### src/rtl/imem_boot_loader_if.sv
// Bundles the boot loader's control, byte-stream and instruction-memory signals.
// The slave modport is the loader; the master modport is the surrounding system.
interface imem_boot_loader_if #(
    parameter int LEN_W = 6
);
    logic             load_start;
    logic [LEN_W-1:0] load_len;
    logic             byte_valid;
    logic [7:0]       byte_data;
    logic             byte_ready;
    logic [31:0]      pc_addr;
    logic [31:0]      mem_read_addr;
    logic [31:0]      mem_write_addr;
    logic [31:0]      mem_write_data;
    logic             mem_write_en;
    logic             core_stall;
    logic             load_done;
    logic             load_error;
    logic [LEN_W-1:0] words_loaded;

    modport slave (
        input  load_start, load_len, byte_valid, byte_data, pc_addr,
        output byte_ready, mem_read_addr, mem_write_addr, mem_write_data,
               mem_write_en, core_stall, load_done, load_error, words_loaded
    );

    modport master (
        output load_start, load_len, byte_valid, byte_data, pc_addr,
        input  byte_ready, mem_read_addr, mem_write_addr, mem_write_data,
               mem_write_en, core_stall, load_done, load_error, words_loaded
    );
endinterface

### src/rtl/imem_boot_loader.sv
// Boot-time loader: assembles a little-endian byte stream into instruction-memory
// words, then releases the core and hands the memory read port to instruction fetch.
module imem_boot_loader #(
    parameter int DEPTH   = 32,
    parameter int LEN_W   = 6,
    parameter int TIMEOUT = 1024
) (
    input  logic               clock,
    input  logic               reset_n,
    imem_boot_loader_if.slave  bus
);
    localparam int TMO_W = $clog2(TIMEOUT + 1);

    typedef enum logic [1:0] {
        ST_IDLE = 2'd0,
        ST_LOAD = 2'd1,
        ST_RUN  = 2'd2
    } state_t;

    state_t           state_r;
    state_t           next_state_s;
    logic             err_s;
    logic             start_load_s;
    logic             len_ok_s;
    logic             abort_s;
    logic             accept_s;
    logic [31:0]      word_s;
    logic             pc_unused_s;

    logic [LEN_W-1:0] len_r;
    logic [LEN_W-1:0] words_loaded_r;
    logic [1:0]       byte_cnt_r;
    logic [31:0]      word_buf_r;
    logic [TMO_W-1:0] tmo_r;
    logic             wr_en_r;
    logic [31:0]      wr_addr_r;
    logic [31:0]      wr_data_r;
    logic             ready_r;
    logic             stall_r;
    logic             done_r;
    logic             err_r;

    assign len_ok_s    = (bus.load_len != {LEN_W{1'b0}}) && (bus.load_len <= LEN_W'(DEPTH));
    assign abort_s     = (state_r == ST_LOAD) && (tmo_r == TMO_W'(TIMEOUT));
    assign accept_s    = bus.byte_valid && ready_r && (state_r == ST_LOAD) && !abort_s;
    // Bytes shift in from the top so the first accepted byte lands in [7:0].
    assign word_s      = {bus.byte_data, word_buf_r[31:8]};
    assign pc_unused_s = &{1'b0, bus.pc_addr[1:0]};

    // State register.
    always_ff @(posedge clock or negedge reset_n) begin
        if (!reset_n) begin
            state_r <= ST_IDLE;
        end else begin
            state_r <= next_state_s;
        end
    end

    // Next-state decode, load-request validation and error detection.
    always_comb begin
        next_state_s = state_r;
        err_s        = 1'b0;
        start_load_s = 1'b0;
        case (state_r)
            ST_IDLE, ST_RUN: begin
                if (bus.load_start) begin
                    if (len_ok_s) begin
                        next_state_s = ST_LOAD;
                        start_load_s = 1'b1;
                    end else begin
                        err_s = 1'b1;
                    end
                end else begin
                    next_state_s = state_r;
                end
            end
            ST_LOAD: begin
                if (abort_s) begin
                    next_state_s = ST_IDLE;
                    err_s        = 1'b1;
                end else if (wr_en_r && (words_loaded_r == len_r)) begin
                    next_state_s = ST_RUN;
                end else begin
                    next_state_s = ST_LOAD;
                end
            end
            default: begin
                next_state_s = ST_IDLE;
            end
        endcase
    end

    // Status outputs are registered from the next state so they line up with it.
    always_ff @(posedge clock or negedge reset_n) begin
        if (!reset_n) begin
            ready_r <= 1'b0;
            stall_r <= 1'b1;
            done_r  <= 1'b0;
            err_r   <= 1'b0;
        end else begin
            ready_r <= (next_state_s == ST_LOAD);
            stall_r <= (next_state_s != ST_RUN);
            done_r  <= (next_state_s == ST_RUN);
            err_r   <= err_s;
        end
    end

    // Byte assembly, idle timeout and the single-cycle memory write.
    always_ff @(posedge clock or negedge reset_n) begin
        if (!reset_n) begin
            len_r          <= {LEN_W{1'b0}};
            words_loaded_r <= {LEN_W{1'b0}};
            byte_cnt_r     <= 2'd0;
            word_buf_r     <= 32'd0;
            tmo_r          <= {TMO_W{1'b0}};
            wr_en_r        <= 1'b0;
            wr_addr_r      <= 32'd0;
            wr_data_r      <= 32'd0;
        end else if (start_load_s) begin
            len_r          <= bus.load_len;
            words_loaded_r <= {LEN_W{1'b0}};
            byte_cnt_r     <= 2'd0;
            tmo_r          <= {TMO_W{1'b0}};
            wr_en_r        <= 1'b0;
        end else if (state_r == ST_LOAD && !abort_s) begin
            if (accept_s) begin
                tmo_r      <= {TMO_W{1'b0}};
                byte_cnt_r <= byte_cnt_r + 2'd1;
                word_buf_r <= word_s;
                if (byte_cnt_r == 2'd3) begin
                    wr_en_r        <= 1'b1;
                    wr_addr_r      <= {{(32-LEN_W){1'b0}}, words_loaded_r};
                    wr_data_r      <= word_s;
                    words_loaded_r <= words_loaded_r + LEN_W'(1);
                end else begin
                    wr_en_r <= 1'b0;
                end
            end else begin
                tmo_r   <= tmo_r + TMO_W'(1);
                wr_en_r <= 1'b0;
            end
        end else begin
            // Leaving LOAD (abort or completion) drops any partial word.
            byte_cnt_r <= 2'd0;
            tmo_r      <= {TMO_W{1'b0}};
            wr_en_r    <= 1'b0;
        end
    end

    assign bus.mem_read_addr  = (state_r == ST_RUN) ? {2'b00, bus.pc_addr[31:2]} : 32'd0;
    assign bus.byte_ready     = ready_r;
    assign bus.core_stall     = stall_r;
    assign bus.load_done      = done_r;
    assign bus.load_error     = err_r;
    assign bus.mem_write_en   = wr_en_r;
    assign bus.mem_write_addr = wr_addr_r;
    assign bus.mem_write_data = wr_data_r;
    assign bus.words_loaded   = words_loaded_r;
endmodule

### src/flat_wrapper.sv
// flat-port wrapper written by rule: the top's interface ports become plain ports
module imem_boot_loader_flat 
#(
    parameter int DEPTH   = 32,
    parameter int LEN_W   = 6,
    parameter int TIMEOUT = 1024
)
  (clock, reset_n, bus_load_start, bus_load_len, bus_byte_valid, bus_byte_data, bus_pc_addr, bus_byte_ready, bus_mem_read_addr, bus_mem_write_addr, bus_mem_write_data, bus_mem_write_en, bus_core_stall, bus_load_done, bus_load_error, bus_words_loaded);
  imem_boot_loader_if #(.LEN_W(LEN_W)) bus_i ();
  input  logic clock;
  input  logic reset_n;
  input wire logic [$bits(bus_i.load_start)-1:0] bus_load_start;
  input wire logic [$bits(bus_i.load_len)-1:0] bus_load_len;
  input wire logic [$bits(bus_i.byte_valid)-1:0] bus_byte_valid;
  input wire logic [$bits(bus_i.byte_data)-1:0] bus_byte_data;
  input wire logic [$bits(bus_i.pc_addr)-1:0] bus_pc_addr;
  output wire logic [$bits(bus_i.byte_ready)-1:0] bus_byte_ready;
  output wire logic [$bits(bus_i.mem_read_addr)-1:0] bus_mem_read_addr;
  output wire logic [$bits(bus_i.mem_write_addr)-1:0] bus_mem_write_addr;
  output wire logic [$bits(bus_i.mem_write_data)-1:0] bus_mem_write_data;
  output wire logic [$bits(bus_i.mem_write_en)-1:0] bus_mem_write_en;
  output wire logic [$bits(bus_i.core_stall)-1:0] bus_core_stall;
  output wire logic [$bits(bus_i.load_done)-1:0] bus_load_done;
  output wire logic [$bits(bus_i.load_error)-1:0] bus_load_error;
  output wire logic [$bits(bus_i.words_loaded)-1:0] bus_words_loaded;
  assign bus_i.load_start = bus_load_start;
  assign bus_i.load_len = bus_load_len;
  assign bus_i.byte_valid = bus_byte_valid;
  assign bus_i.byte_data = bus_byte_data;
  assign bus_i.pc_addr = bus_pc_addr;
  assign bus_byte_ready = bus_i.byte_ready;
  assign bus_mem_read_addr = bus_i.mem_read_addr;
  assign bus_mem_write_addr = bus_i.mem_write_addr;
  assign bus_mem_write_data = bus_i.mem_write_data;
  assign bus_mem_write_en = bus_i.mem_write_en;
  assign bus_core_stall = bus_i.core_stall;
  assign bus_load_done = bus_i.load_done;
  assign bus_load_error = bus_i.load_error;
  assign bus_words_loaded = bus_i.words_loaded;
  imem_boot_loader #(.DEPTH(DEPTH), .LEN_W(LEN_W), .TIMEOUT(TIMEOUT)) u_core (.clock(clock), .reset_n(reset_n), .bus(bus_i));
endmodule
### config.mk
export PLATFORM = asap7
export DESIGN_NAME = imem_boot_loader_flat
export DESIGN_NICKNAME = d
export VERILOG_FILES = /design/src/rtl/imem_boot_loader_if.sv /design/src/rtl/imem_boot_loader.sv /design/src/flat_wrapper.sv
export SDC_FILE = /design/constraint.sdc
export NUM_CORES = 1
export LEC_CHECK = 0
export ABC_AREA = 1
export BUFFER_PORTS_ARGS = -buffer_cell BUFx2_ASAP7_75t_R
export CORE_AREA = 1 1 14.5 14.7
export CORNER = TC
export DETAILED_ROUTE_END_ITERATION = 16
export DIE_AREA = 0 0 15.5 15.7
export PLACE_DENSITY = 0.6
export RECOVER_POWER = 50
export SYNTH_ARGS = -nofsm -noshare
export SYNTH_HDL_FRONTEND = slang
export SYNTH_SLANG_ARGS = --single-unit
### constraint.sdc
# times in ps, capacitances in fF
create_clock -name clock -period 320 [get_ports clock]
set_clock_uncertainty 10 [all_clocks]
set_input_delay 64 -clock clock [delete_from_list [all_inputs] [get_ports clock]]
set_output_delay 64 -clock clock [all_outputs]
set_load 2 [all_outputs]
==> results of run 1 <==
==> routing by layer <==
metal	GRT usage, %	routed length, um	up-vias	share of wire, %
M7	0	0	-	0
M6	0	0	0	0
M5	3.53	108	0	8.5
M4	2.28	87	122	6.9
M3	12.3	585	217	46
M2	14.0	483	2469	38
M1	-	-	1826	-
==> area by class of cell <==
cell class	count	share of cell area [%]
Inverter	92	4.66
Clock inverter	2	0.201
Clock buffer	13	1.85
Sequential cell	92	40.1
Tap cell	100	3.36
Multi-Input combinational cell	263	30.7
Tie cell	120	6.04
Timing Repair Buffer	146	13.1
==> placed cells by master, fill, tap and decap left out, drive strengths merged <==
cell type / n
BUF: 159
INV: 94
DFFASRHQN: 92
TIEHI: 92
NAND2: 87
OAI21: 76
AND3: 40
TIELO: 28
NOR2: 20
OA21: 9
AND2: 6
XNOR2: 5
AO21: 5
XOR2: 5
NOR3: 4
NAND3: 3
AOI21: 1
OR3: 1
AO22: 1
==> Yosys cell counts, drive strengths merged <==
cell / number
AND2: 6
AND3: 40
AO21: 5
AO22: 1
AOI21: 1
BUF: 52
DFFASRHQN: 92
INV: 92
NAND2: 87
NAND3: 3
NOR2: 20
NOR3: 4
OA21: 9
OAI21: 76
OR3: 1
TIEHI: 1
TIELO: 1
XNOR2: 5
XOR2: 5
==> critical path, stage by stage (launching register included) <==
cell and delay [ps]:
DFFASRHQNx1 71, INVx2 19, BUFx12f 26, AND3x1 28, BUFx2 22
==> state kept, by name, indices dropped and copies added, names as in the netlist, 2 cells and up <==
register / count
u_core.byte_cnt_r: 2
u_core.tmo_r: 11
u_core.bus.mem_write_addr: 6
u_core.bus.mem_write_data: 32
u_core.bus.words_loaded: 6
u_core.len_r: 6
u_core.word_buf_r: 24
==> metrics by stage <==
step	setup WS [ps]	util (%)
detailed placement	18.1	46.8
floorplan	31.4	-
finish	10.9	47.9
global placement	20.3	46.8
global route	1.06	47.9
CTS	3.97	47.8
==> final timing paths <==
path	startpoint	end	slack [ps]	cells after the start
max in group asynchronous	reset_n	u_core.len_r[3]	148	2
max	u_core.bus.load_done	bus_mem_read_addr[28]	11	4
min reg2reg	u_core.bus.mem_write_addr[5]	u_core.bus.mem_write_addr[5]	45	1
max reg2reg	u_core.tmo_r[0]	u_core.tmo_r[2]	13	7
min in group asynchronous	reset_n	u_core.word_buf_r[29]	22	1
min	bus_byte_data[1]	u_core.bus.mem_write_data[25]	9	3
==> power groups by stage <==
| stage | Clock (mW) | Combinational [mW] | Sequential (mW) |
|---|---|---|---|
| 4_1_cts | 0.212 | 0.503 | 0.557 |
| 6_report | 0.207 | 0.495 | 0.555 |
| 3_3_place_gp | 0 | 0.496 | 0.566 |
| 3_5_place_dp | 0 | 0.502 | 0.567 |
| 2_1_floorplan | 0 | 0.390 | 0.547 |
| 5_1_grt | 0.222 | 0.527 | 0.566 |
==> cells by family after synthesis <==
| family | count (synthesis) | synth area share (%) |
|---|---|---|
| AO/OA/AOI/OAI | 92 | 15.0 |
| other | 2 | 0.125 |
| XOR/XNOR | 10 | 2.30 |
| buffers and inverters | 144 | 11.8 |
| AND/OR/NAND/NOR | 161 | 20.9 |
| flip-flops | 92 | 49.9 |
==> what timing repair did <==
action | in CTS | in global routing
setup endpoints to repair | 30 | 31
resized for setup | 4 | 3
setup buffers | 0 | 1
==> impl_metrics.env, run 1 <==
export IMPL_outcome="completed"
export IMPL_grt_pass1_wl_mm=2.07
export IMPL_layout_filler_cell_count=988
export IMPL_max_freq_ghz=3.24
export IMPL_ctsHtreeMaxLevel=3
export IMPL_top_level_ports=157
export IMPL_p_sw_share_pct=39.0
export IMPL_grt_overflow_total=0
export IMPL_ys_top_cells_by_area="DFFASRHQNx1, OAI21x1, NAND2x1"
export IMPL_power_per_unit_of_standard_cell_area_nw_per_um2=14500
export IMPL_final_stage_net_count=774
export IMPL_number_of_distinct_library_cells_after_synthesis=23
export IMPL_postLayoutCellArea_um2=86.9
export IMPL_postCtsHoldBufs=0
export IMPL_post_layout_total_power_mw=1.26
export IMPL_antenna_diode_count=0
export IMPL_core_um2=182
export IMPL_layout_area_seq_um2=34.9
export IMPL_p_int_mw=0.767
export IMPL_slew_at_the_pin_closest_to_its_max_slew_limit_ps=190
export IMPL_power_leakage_nw=59.7
export IMPL_post_drt_via_cell_ratio=5.60
export IMPL_max_buffers_root_to_sink=2
export IMPL_initial_standard_cell_utilization_of_the_core_pct=38.5
export IMPL_rows=50
export IMPL_dpl_instance_area_um2=85.0
export IMPL_endpoint_kind="output pin"
export IMPL_route_final_wire_length_mm=1.27
export IMPL_globalRouteTotalUtil_pct=6.50
export IMPL_synthToLayoutAreaGrowth_pct=24.4
export IMPL_combPwrFrac_pct=39.4
export IMPL_critical_path_class="flip-flop to output pin"
export IMPL_vdd_ir_drop_worst_v=0.00359
export IMPL_synthDominantAreaCellType="DFFASRHQNx1"
export IMPL_clk_pin_slew_worst_paths_ps=26
export IMPL_number_of_cells_produced_by_synthesis=501
export IMPL_totalNegativeSetupSlack_ps=0
export IMPL_timing_max_slew_rel_slack_pct=40.5
export IMPL_route_detailed_wl_per_inst_um=1.53
export IMPL_synth_top_area_share_pct=49.9
export IMPL_layout_worst_path_cycle_share_pct=96.6
export IMPL_layout_drive_gt1_share_pct=25.8
export IMPL_report_final_hold_viol_count=0
export IMPL_holdWs_ps=9.22
export IMPL_min_path_type="input pin to flip-flop"
export IMPL_cts_sink_count=92
export IMPL_timing_final_max_slew_violations=0
export IMPL_yosys_register_bits=92
export IMPL_dieWidth_um=15.5
export IMPL_worst_setup_path_start_kind="flip-flop"
export IMPL_required_ps=246
export IMPL_floorplan_die_height_um=15.7
export IMPL_cts_tree="built"
export IMPL_cp_arrival_ps=235
export IMPL_dp_final_hpwl_mm=1.02
export IMPL_placed_cells_incl_taps=812
export IMPL_cts_made_buffers=9
export IMPL_fin_cells=828
export IMPL_grt_start_max_net_pins=44
export IMPL_power_share_sequential_pct=44.1
export IMPL_setup_viol=0
export IMPL_drv_cap=0
export IMPL_port_buffers=126
export IMPL_clk_root_buffer_cell="BUFx4"
export IMPL_dr_total_vias=4634
export IMPL_synth_sequential_area_ratio_pct=49.9
export IMPL_worstPathMaxFanout=31
export IMPL_drt_initial_drc_count=76
export IMPL_unrepaired_setup_endpoints_after_global_routing="no"
export IMPL_clk_insertion_delay_late_ps=65
export IMPL_mappedNetlistArea_um2=69.9
export IMPL_dieArea_um2=243
export IMPL_ant_nets=0
export IMPL_routabilityCongestion=0.530
export IMPL_grt_pass1_vias=4422
export IMPL_post_synth_cell_area_avg_um2=0.139
export IMPL_power_net_switching_mw=0.491
export IMPL_clock_power_share_pct=16.4
export IMPL_combined_area_of_the_multi_input_logic_cells_um2=26.7
export IMPL_drt_pre_antenna_iters=3
export IMPL_drc_errors=0
export IMPL_synthesis_yosys_warnings=1
export IMPL_post_route_min_period_ps=309
Power figures use the tool's default switching activity.
==> run 2, diff against run 1 <==
- GPL_TIMING_DRIVEN: default -> 0
==> run 2 against run 1 <==
Sequential cell count unchanged. Die area unchanged. Hold slack got worse by 0.41 ps. Sequential power decreased by 1%. Count of clock-buffer cells in the layout increased by 1. Critical endpoint is now u_core.bus.mem_write_data[17]. Via count increased by 4.8%. Fmax increased by 0.17%. Total power increased by 1.8%. Critical path depth increased by 5. Cell area increased by 3.4%.
==> impl_metrics.env, run 2 (same netlist as run 1, synthesis figures left out) <==
export IMPL_outcome="completed"
export IMPL_power_per_unit_of_standard_cell_area_nw_per_um2=14200
export IMPL_power_share_sequential_pct=42.9
export IMPL_postLayoutSetupSlackWorst_ps=11.5
export IMPL_critical_path_class="flip-flop to flip-flop"
export IMPL_top_library_cells_by_usage_in_the_layout_fill_and_taps_aside="BUFx2, DFFASRHQNx1, TIEHIx1"
export IMPL_timing_max_slew_rel_slack_pct=39.5
export IMPL_worstPathMaxFanout=10
export IMPL_route_final_wire_length_mm=1.37
export IMPL_routabilityCongestion=0.530
export IMPL_grt_start_max_net_pins=41
export IMPL_report_final_hold_viol_count=0
export IMPL_postLayoutCellArea_um2=89.9
export IMPL_rows=50
export IMPL_min_path_type="input pin to flip-flop"
export IMPL_layout_filler_cell_count=1017
export IMPL_core_um2=182
export IMPL_dp_final_hpwl_mm=1.11
export IMPL_cp_arrival_ps=345
export IMPL_holdPathStages=3
export IMPL_timing_final_max_slew_violations=0
export IMPL_maximum_cell_stage_delay_along_the_critical_path_ps=74
export IMPL_combPwrFrac_pct=40.8
export IMPL_p_sw_share_pct=39.2
export IMPL_grt_overflow_total=0
export IMPL_critical_path_slowest_cell="DFFASRHQNx1"
export IMPL_largest_register_ffs=32
export IMPL_drt_pre_antenna_iters=3
export IMPL_clk_pin_slew_worst_paths_ps=27
export IMPL_worst_setup_path_start_kind="flip-flop"
export IMPL_cts_sink_count=92
export IMPL_dp_worst_setup_slack_ps=4.36
export IMPL_synthToLayoutAreaGrowth_pct=28.6
export IMPL_grt_pass1_vias=4581
export IMPL_ant_nets=0
export IMPL_globalRouteTotalUtil_pct=7.04
export IMPL_max_buffers_root_to_sink=2
export IMPL_path_delay_family="simple AND/OR/NAND/NOR gates"
export IMPL_port_buffers=126
export IMPL_layout_cells_most_common="BUFx2"
export IMPL_antenna_diode_count=0
export IMPL_dieWidth_um=15.5
export IMPL_vdd_ir_drop_worst_v=0.00340
export IMPL_drt_initial_drc_count=82
export IMPL_layout_drive_gt1_share_pct=29.9
export IMPL_cp_depth=9
export IMPL_drv_cap=0
export IMPL_route_detailed_wl_per_inst_um=1.57
export IMPL_top_level_ports=157
export IMPL_setup_viol=0
export IMPL_ctsHtreeMaxLevel=3
export IMPL_dieArea_um2=243
export IMPL_post_drt_via_cell_ratio=5.58
export IMPL_floorplan_die_height_um=15.7
export IMPL_endpoint_kind="flip-flop"
export IMPL_power_leakage_nw=64.4
export IMPL_totalNegativeSetupSlack_ps=0
export IMPL_post_layout_total_power_mw=1.28
export IMPL_slew_at_the_pin_closest_to_its_max_slew_limit_ps=194
export IMPL_dpl_instance_area_um2=87.9
export IMPL_initial_standard_cell_utilization_of_the_core_pct=38.5
export IMPL_final_stage_net_count=815
export IMPL_max_freq_ghz=3.24
export IMPL_dr_total_vias=4857
export IMPL_critical_path_n_buffers_inverters=2
export IMPL_crit_top_cell="NAND2x1"
export IMPL_clk_insertion_delay_late_ps=66
export IMPL_drc_errors=0
export IMPL_power_net_switching_mw=0.502
export IMPL_required_ps=356
export IMPL_cts_tree="built"
export IMPL_layout_worst_path_cycle_share_pct=96.4
export IMPL_grt_pass1_wl_mm=2.23
export IMPL_ff2ff_path_depth=9
export IMPL_clk_root_buffer_cell="BUFx4"
export IMPL_post_route_min_period_ps=309
export IMPL_cts_made_buffers=9
export IMPL_crit_path_cell_trace="NAND2x1, NOR2x1, NAND2x1, OAI21x1, NOR2x1, BUFx6f, BUFx4f, NAND2x1, OAI21x1"
export IMPL_p_int_mw=0.779
export IMPL_clock_power_share_pct=16.3
==> run 2: cell count changes in the layout (fill, tap and decap cells not counted), sizes merged <==
cell,delta
BUF,+42
==> run 2: power by group through the flow <==
stage          clock (mW)  sequential, mW  combinational (mW)
6_report            0.209           0.549               0.522
5_1_grt             0.222           0.559               0.554
4_1_cts             0.212           0.551               0.527
3_5_place_dp            0           0.561               0.525
3_3_place_gp            0           0.560               0.516
2_1_floorplan           0           0.547               0.390
==> run 2: cell type report <==
class                   count  area, um^2  area share, %
tie cells                 120        5.25           5.84
plain buffers              52        4.37           4.87
well taps                 100        2.92           3.24
multi-input cells         263        26.7           29.7
inverters                  92        4.05           4.51
flip-flops and latches     92        34.9           38.8
clock buffers              14        1.65           1.83
repair buffers            135        9.93           11.0
clock inverters             2       0.175          0.195
==> run 2: final timing paths <==
kind / from / endpoint / slack [ps]
worst max-delay path: u_core.tmo_r[0] / u_core.bus.mem_write_data[17] / 11
max in group asynchronous: reset_n / u_core.bus.core_stall / 105
worst min register to register: u_core.bus.mem_write_addr[5] / u_core.bus.mem_write_addr[5] / 45
worst max register to register: u_core.tmo_r[0] / u_core.bus.mem_write_data[17] / 11
min in group asynchronous: reset_n / u_core.bus.mem_write_data[24] / 16
worst min-delay path: bus_byte_data[1] / u_core.bus.mem_write_data[25] / 9
==> run 2: metrics by stage <==
step	hold WS (ps)	util, %	std cells
after floorplan	27.3	-	619
after global placement	46.5	48.0	845
after detailed placement	46.6	48.4	847
after CTS	6.20	49.6	865
after global routing	3.17	49.5	870
final	8.80	49.5	870
==> run 2: routing by layer <==
layer / track usage (%) / part of all wire [%] / wire length, um
M5: 3.75 / 8.5 / 116
M6: 0 / 0 / 0
M4: 2.28 / 7.8 / 107
M7: 0 / 0 / 0
M2: 15.9 / 39 / 527
M3: 12.9 / 45 / 614
==> run 2: repair_timing <==
action	CTS	global route
resized for setup	4	5
hold buffers	1	0
setup endpoints to repair	29	56
pin swaps	0	3
endpoints found under the hold margin	24	0
setup buffers	1	5
==> run 2: worst reg2reg max path: cells and delay by family, from the launching register on <==
| kind | cells | stage delay [ps] |
|---|---|---|
| AO/OA/AOI/OAI | 2 | 41 |
| buffers and inverters | 2 | 60 |
| flip-flops | 1 | 74 |
| AND/OR/NAND/NOR | 5 | 105 |
==> run 3, diff against run 2 <==
- CTS_BUF_LIST: default -> BUFx8_ASAP7_75t_R BUFx16f_ASAP7_75t_R
- CTS_CLUSTER_SIZE: default -> 28
==> run 3 against run 2 <==
Combinational power hardly changed. Wire length is 0.15% lower. Global-route usage hardly changed. Highest routed layer unchanged. Cell area is 0.31% lower.
==> impl_metrics.env, run 3 (same netlist as run 1, synthesis figures left out) <==
export IMPL_setup_viol=0
export IMPL_cp_arrival_ps=234
export IMPL_dpl_instance_area_um2=87.9
export IMPL_top_level_ports=157
export IMPL_ant_nets=0
export IMPL_grt_overflow_total=0
export IMPL_max_freq_ghz=3.25
export IMPL_postLayoutSetupSlackWorst_ps=11.9
export IMPL_share_of_the_core_filled_with_cells_in_the_final_layout_pct=49.4
export IMPL_post_layout_total_power_mw=1.30
export IMPL_postCtsHoldBufs=0
export IMPL_critical_path_slowest_cell="DFFASRHQNx1"
export IMPL_grt_pass1_wl_mm=2.23
export IMPL_grt_start_max_net_pins=41
export IMPL_initial_standard_cell_utilization_of_the_core_pct=38.5
export IMPL_port_buffers=126
export IMPL_critical_path_class="flip-flop to output pin"
export IMPL_combined_area_of_the_multi_input_logic_cells_um2=26.7
export IMPL_globalRoutem4Util_pct=2.28
export IMPL_m3_usage_pct=12.8
export IMPL_clk_root_buffer_cell="BUFx8"
export IMPL_placed_cells_incl_taps=847
export IMPL_layout_filler_cell_count=1018
export IMPL_drt_initial_drc_count=100
export IMPL_layout_worst_path_cycle_share_pct=96.3
export IMPL_postLayoutCellArea_um2=89.6
export IMPL_floorplan_die_height_um=15.7
export IMPL_dr_total_vias=4795
export IMPL_route_m3_wl_um=611
export IMPL_holdWs_ps=13.3
export IMPL_grt_pass1_vias=4575
export IMPL_dieArea_um2=243
export IMPL_required_ps=246
export IMPL_crit_path_cell_trace="INVx2, BUFx2, AND3x1, BUFx2"
export IMPL_drv_cap=0
export IMPL_clk_pin_slew_worst_paths_ps=17
export IMPL_top_library_cells_by_usage_in_the_layout_fill_and_taps_aside="BUFx2, INVx1, DFFASRHQNx1, TIEHIx1, NAND2x1"
export IMPL_unrepaired_setup_endpoints_after_global_routing="no"
export IMPL_routabilityCongestion=0.530
export IMPL_post_drt_via_cell_ratio=5.54
export IMPL_outcome="completed"
export IMPL_layout_drive_gt1_share_pct=29.2
export IMPL_dr_wl_m4_um=103
export IMPL_synthToLayoutAreaGrowth_pct=28.2
export IMPL_core_um2=182
export IMPL_worstPathMaxFanout=10
export IMPL_timing_max_slew_rel_slack_pct=39.6
export IMPL_layout_cells_most_common="BUFx2"
export IMPL_power_per_unit_of_standard_cell_area_nw_per_um2=14500
export IMPL_maximum_cell_stage_delay_along_the_critical_path_ps=68
export IMPL_largest_register_ffs=32
export IMPL_drc_errors=0
export IMPL_route_final_wire_length_mm=1.36
export IMPL_totalNegativeSetupSlack_ps=0
export IMPL_crit_top_cell="BUFx2"
export IMPL_dp_final_hpwl_mm=1.11
export IMPL_report_final_hold_viol_count=0
export IMPL_global_route_hottest_layer="M2"
export IMPL_max_buffers_root_to_sink=2
export IMPL_layout_area_seq_um2=34.9
export IMPL_timing_final_max_slew_violations=0
export IMPL_dp_worst_setup_slack_ps=4.36
export IMPL_worst_setup_path_start_kind="flip-flop"
export IMPL_cts_tree="built"
export IMPL_post_route_min_period_ps=308
export IMPL_vdd_ir_drop_worst_v=0.00374
export IMPL_final_stage_net_count=810
export IMPL_cts_sink_count=92
export IMPL_cts_made_buffers=9
export IMPL_slew_at_the_pin_closest_to_its_max_slew_limit_ps=193
export IMPL_endpoint_kind="output pin"
export IMPL_routedLengthm2_um=532
export IMPL_min_path_type="input pin to async pin"
export IMPL_clk_insertion_delay_late_ps=55
export IMPL_drt_pre_antenna_iters=3
export IMPL_antenna_diode_count=0
export IMPL_grt_use_m2_pct=16.0
export IMPL_ctsHtreeMaxLevel=3
export IMPL_dieWidth_um=15.5
export IMPL_rows=50
export IMPL_route_detailed_wl_per_inst_um=1.58
export IMPL_fin_cells=865
export IMPL_power_leakage_nw=63.6
export IMPL_globalRouteTotalUtil_pct=7.04
==> run 3: changes by cell type in the layout (fill, tap and decap cells not counted), sizes merged <==
cell	change
BUF	-9
INV	+4
==> run 3: final timing paths <==
path / from / endpoint / slack, ps / cells after the start
hold / removal: reset_n / u_core.bus.mem_write_data[24] / 13 / 1
max in group asynchronous: reset_n / u_core.bus.core_stall / 109 / 2
min in group clock: bus_byte_data[1] / u_core.bus.mem_write_data[25] / 23 / 3
hold reg to reg: u_core.bus.mem_write_addr[5] / u_core.bus.mem_write_addr[5] / 46 / 1
setup reg to reg: u_core.tmo_r[0] / u_core.bus.mem_write_data[17] / 13 / 9
setup / recovery: u_core.bus.load_done / bus_mem_read_addr[18] / 12 / 4
==> run 3: critical path: cells and delay by family (launching register included) <==
kind	cells	cell delay [ps]
simple gates	1	32
flops	1	68
buf+inv	3	79
==> run 3: timing repair <==
item,CTS,global route
resized for setup,0,1
setup buffers,0,2
endpoints found under the setup margin,0,50
==> run 3: cell type report <==
cell class	count	area share, %
Sequential cell	92	38.9
Multi-Input combinational cell	263	29.8
Timing Repair Buffer	130	10.6
Tie cell	120	5.86
Buffer	52	4.70
Inverter	92	4.52
Tap cell	100	3.25
Clock buffer	10	1.95
Clock inverter	6	0.423
==> run 3: per-layer routing <==
layer  vias to the layer above  share of wire [%]
M2                        2515                 39
M7                           -                  0
M3                         261                 45
M4                         120                7.6
M1                        1899                  -
M6                           0                  0
M5                           0                8.5
==> run 3: report_power, final <==
part	total, mW	leakage [nW]	switching (mW)	internal (mW)
registers	0.552	15.1	0.0958	0.456
clock network	0.228	2.75	0.116	0.112
logic	0.519	45.7	0.293	0.226
total	1.30	63.6	0.505	0.794
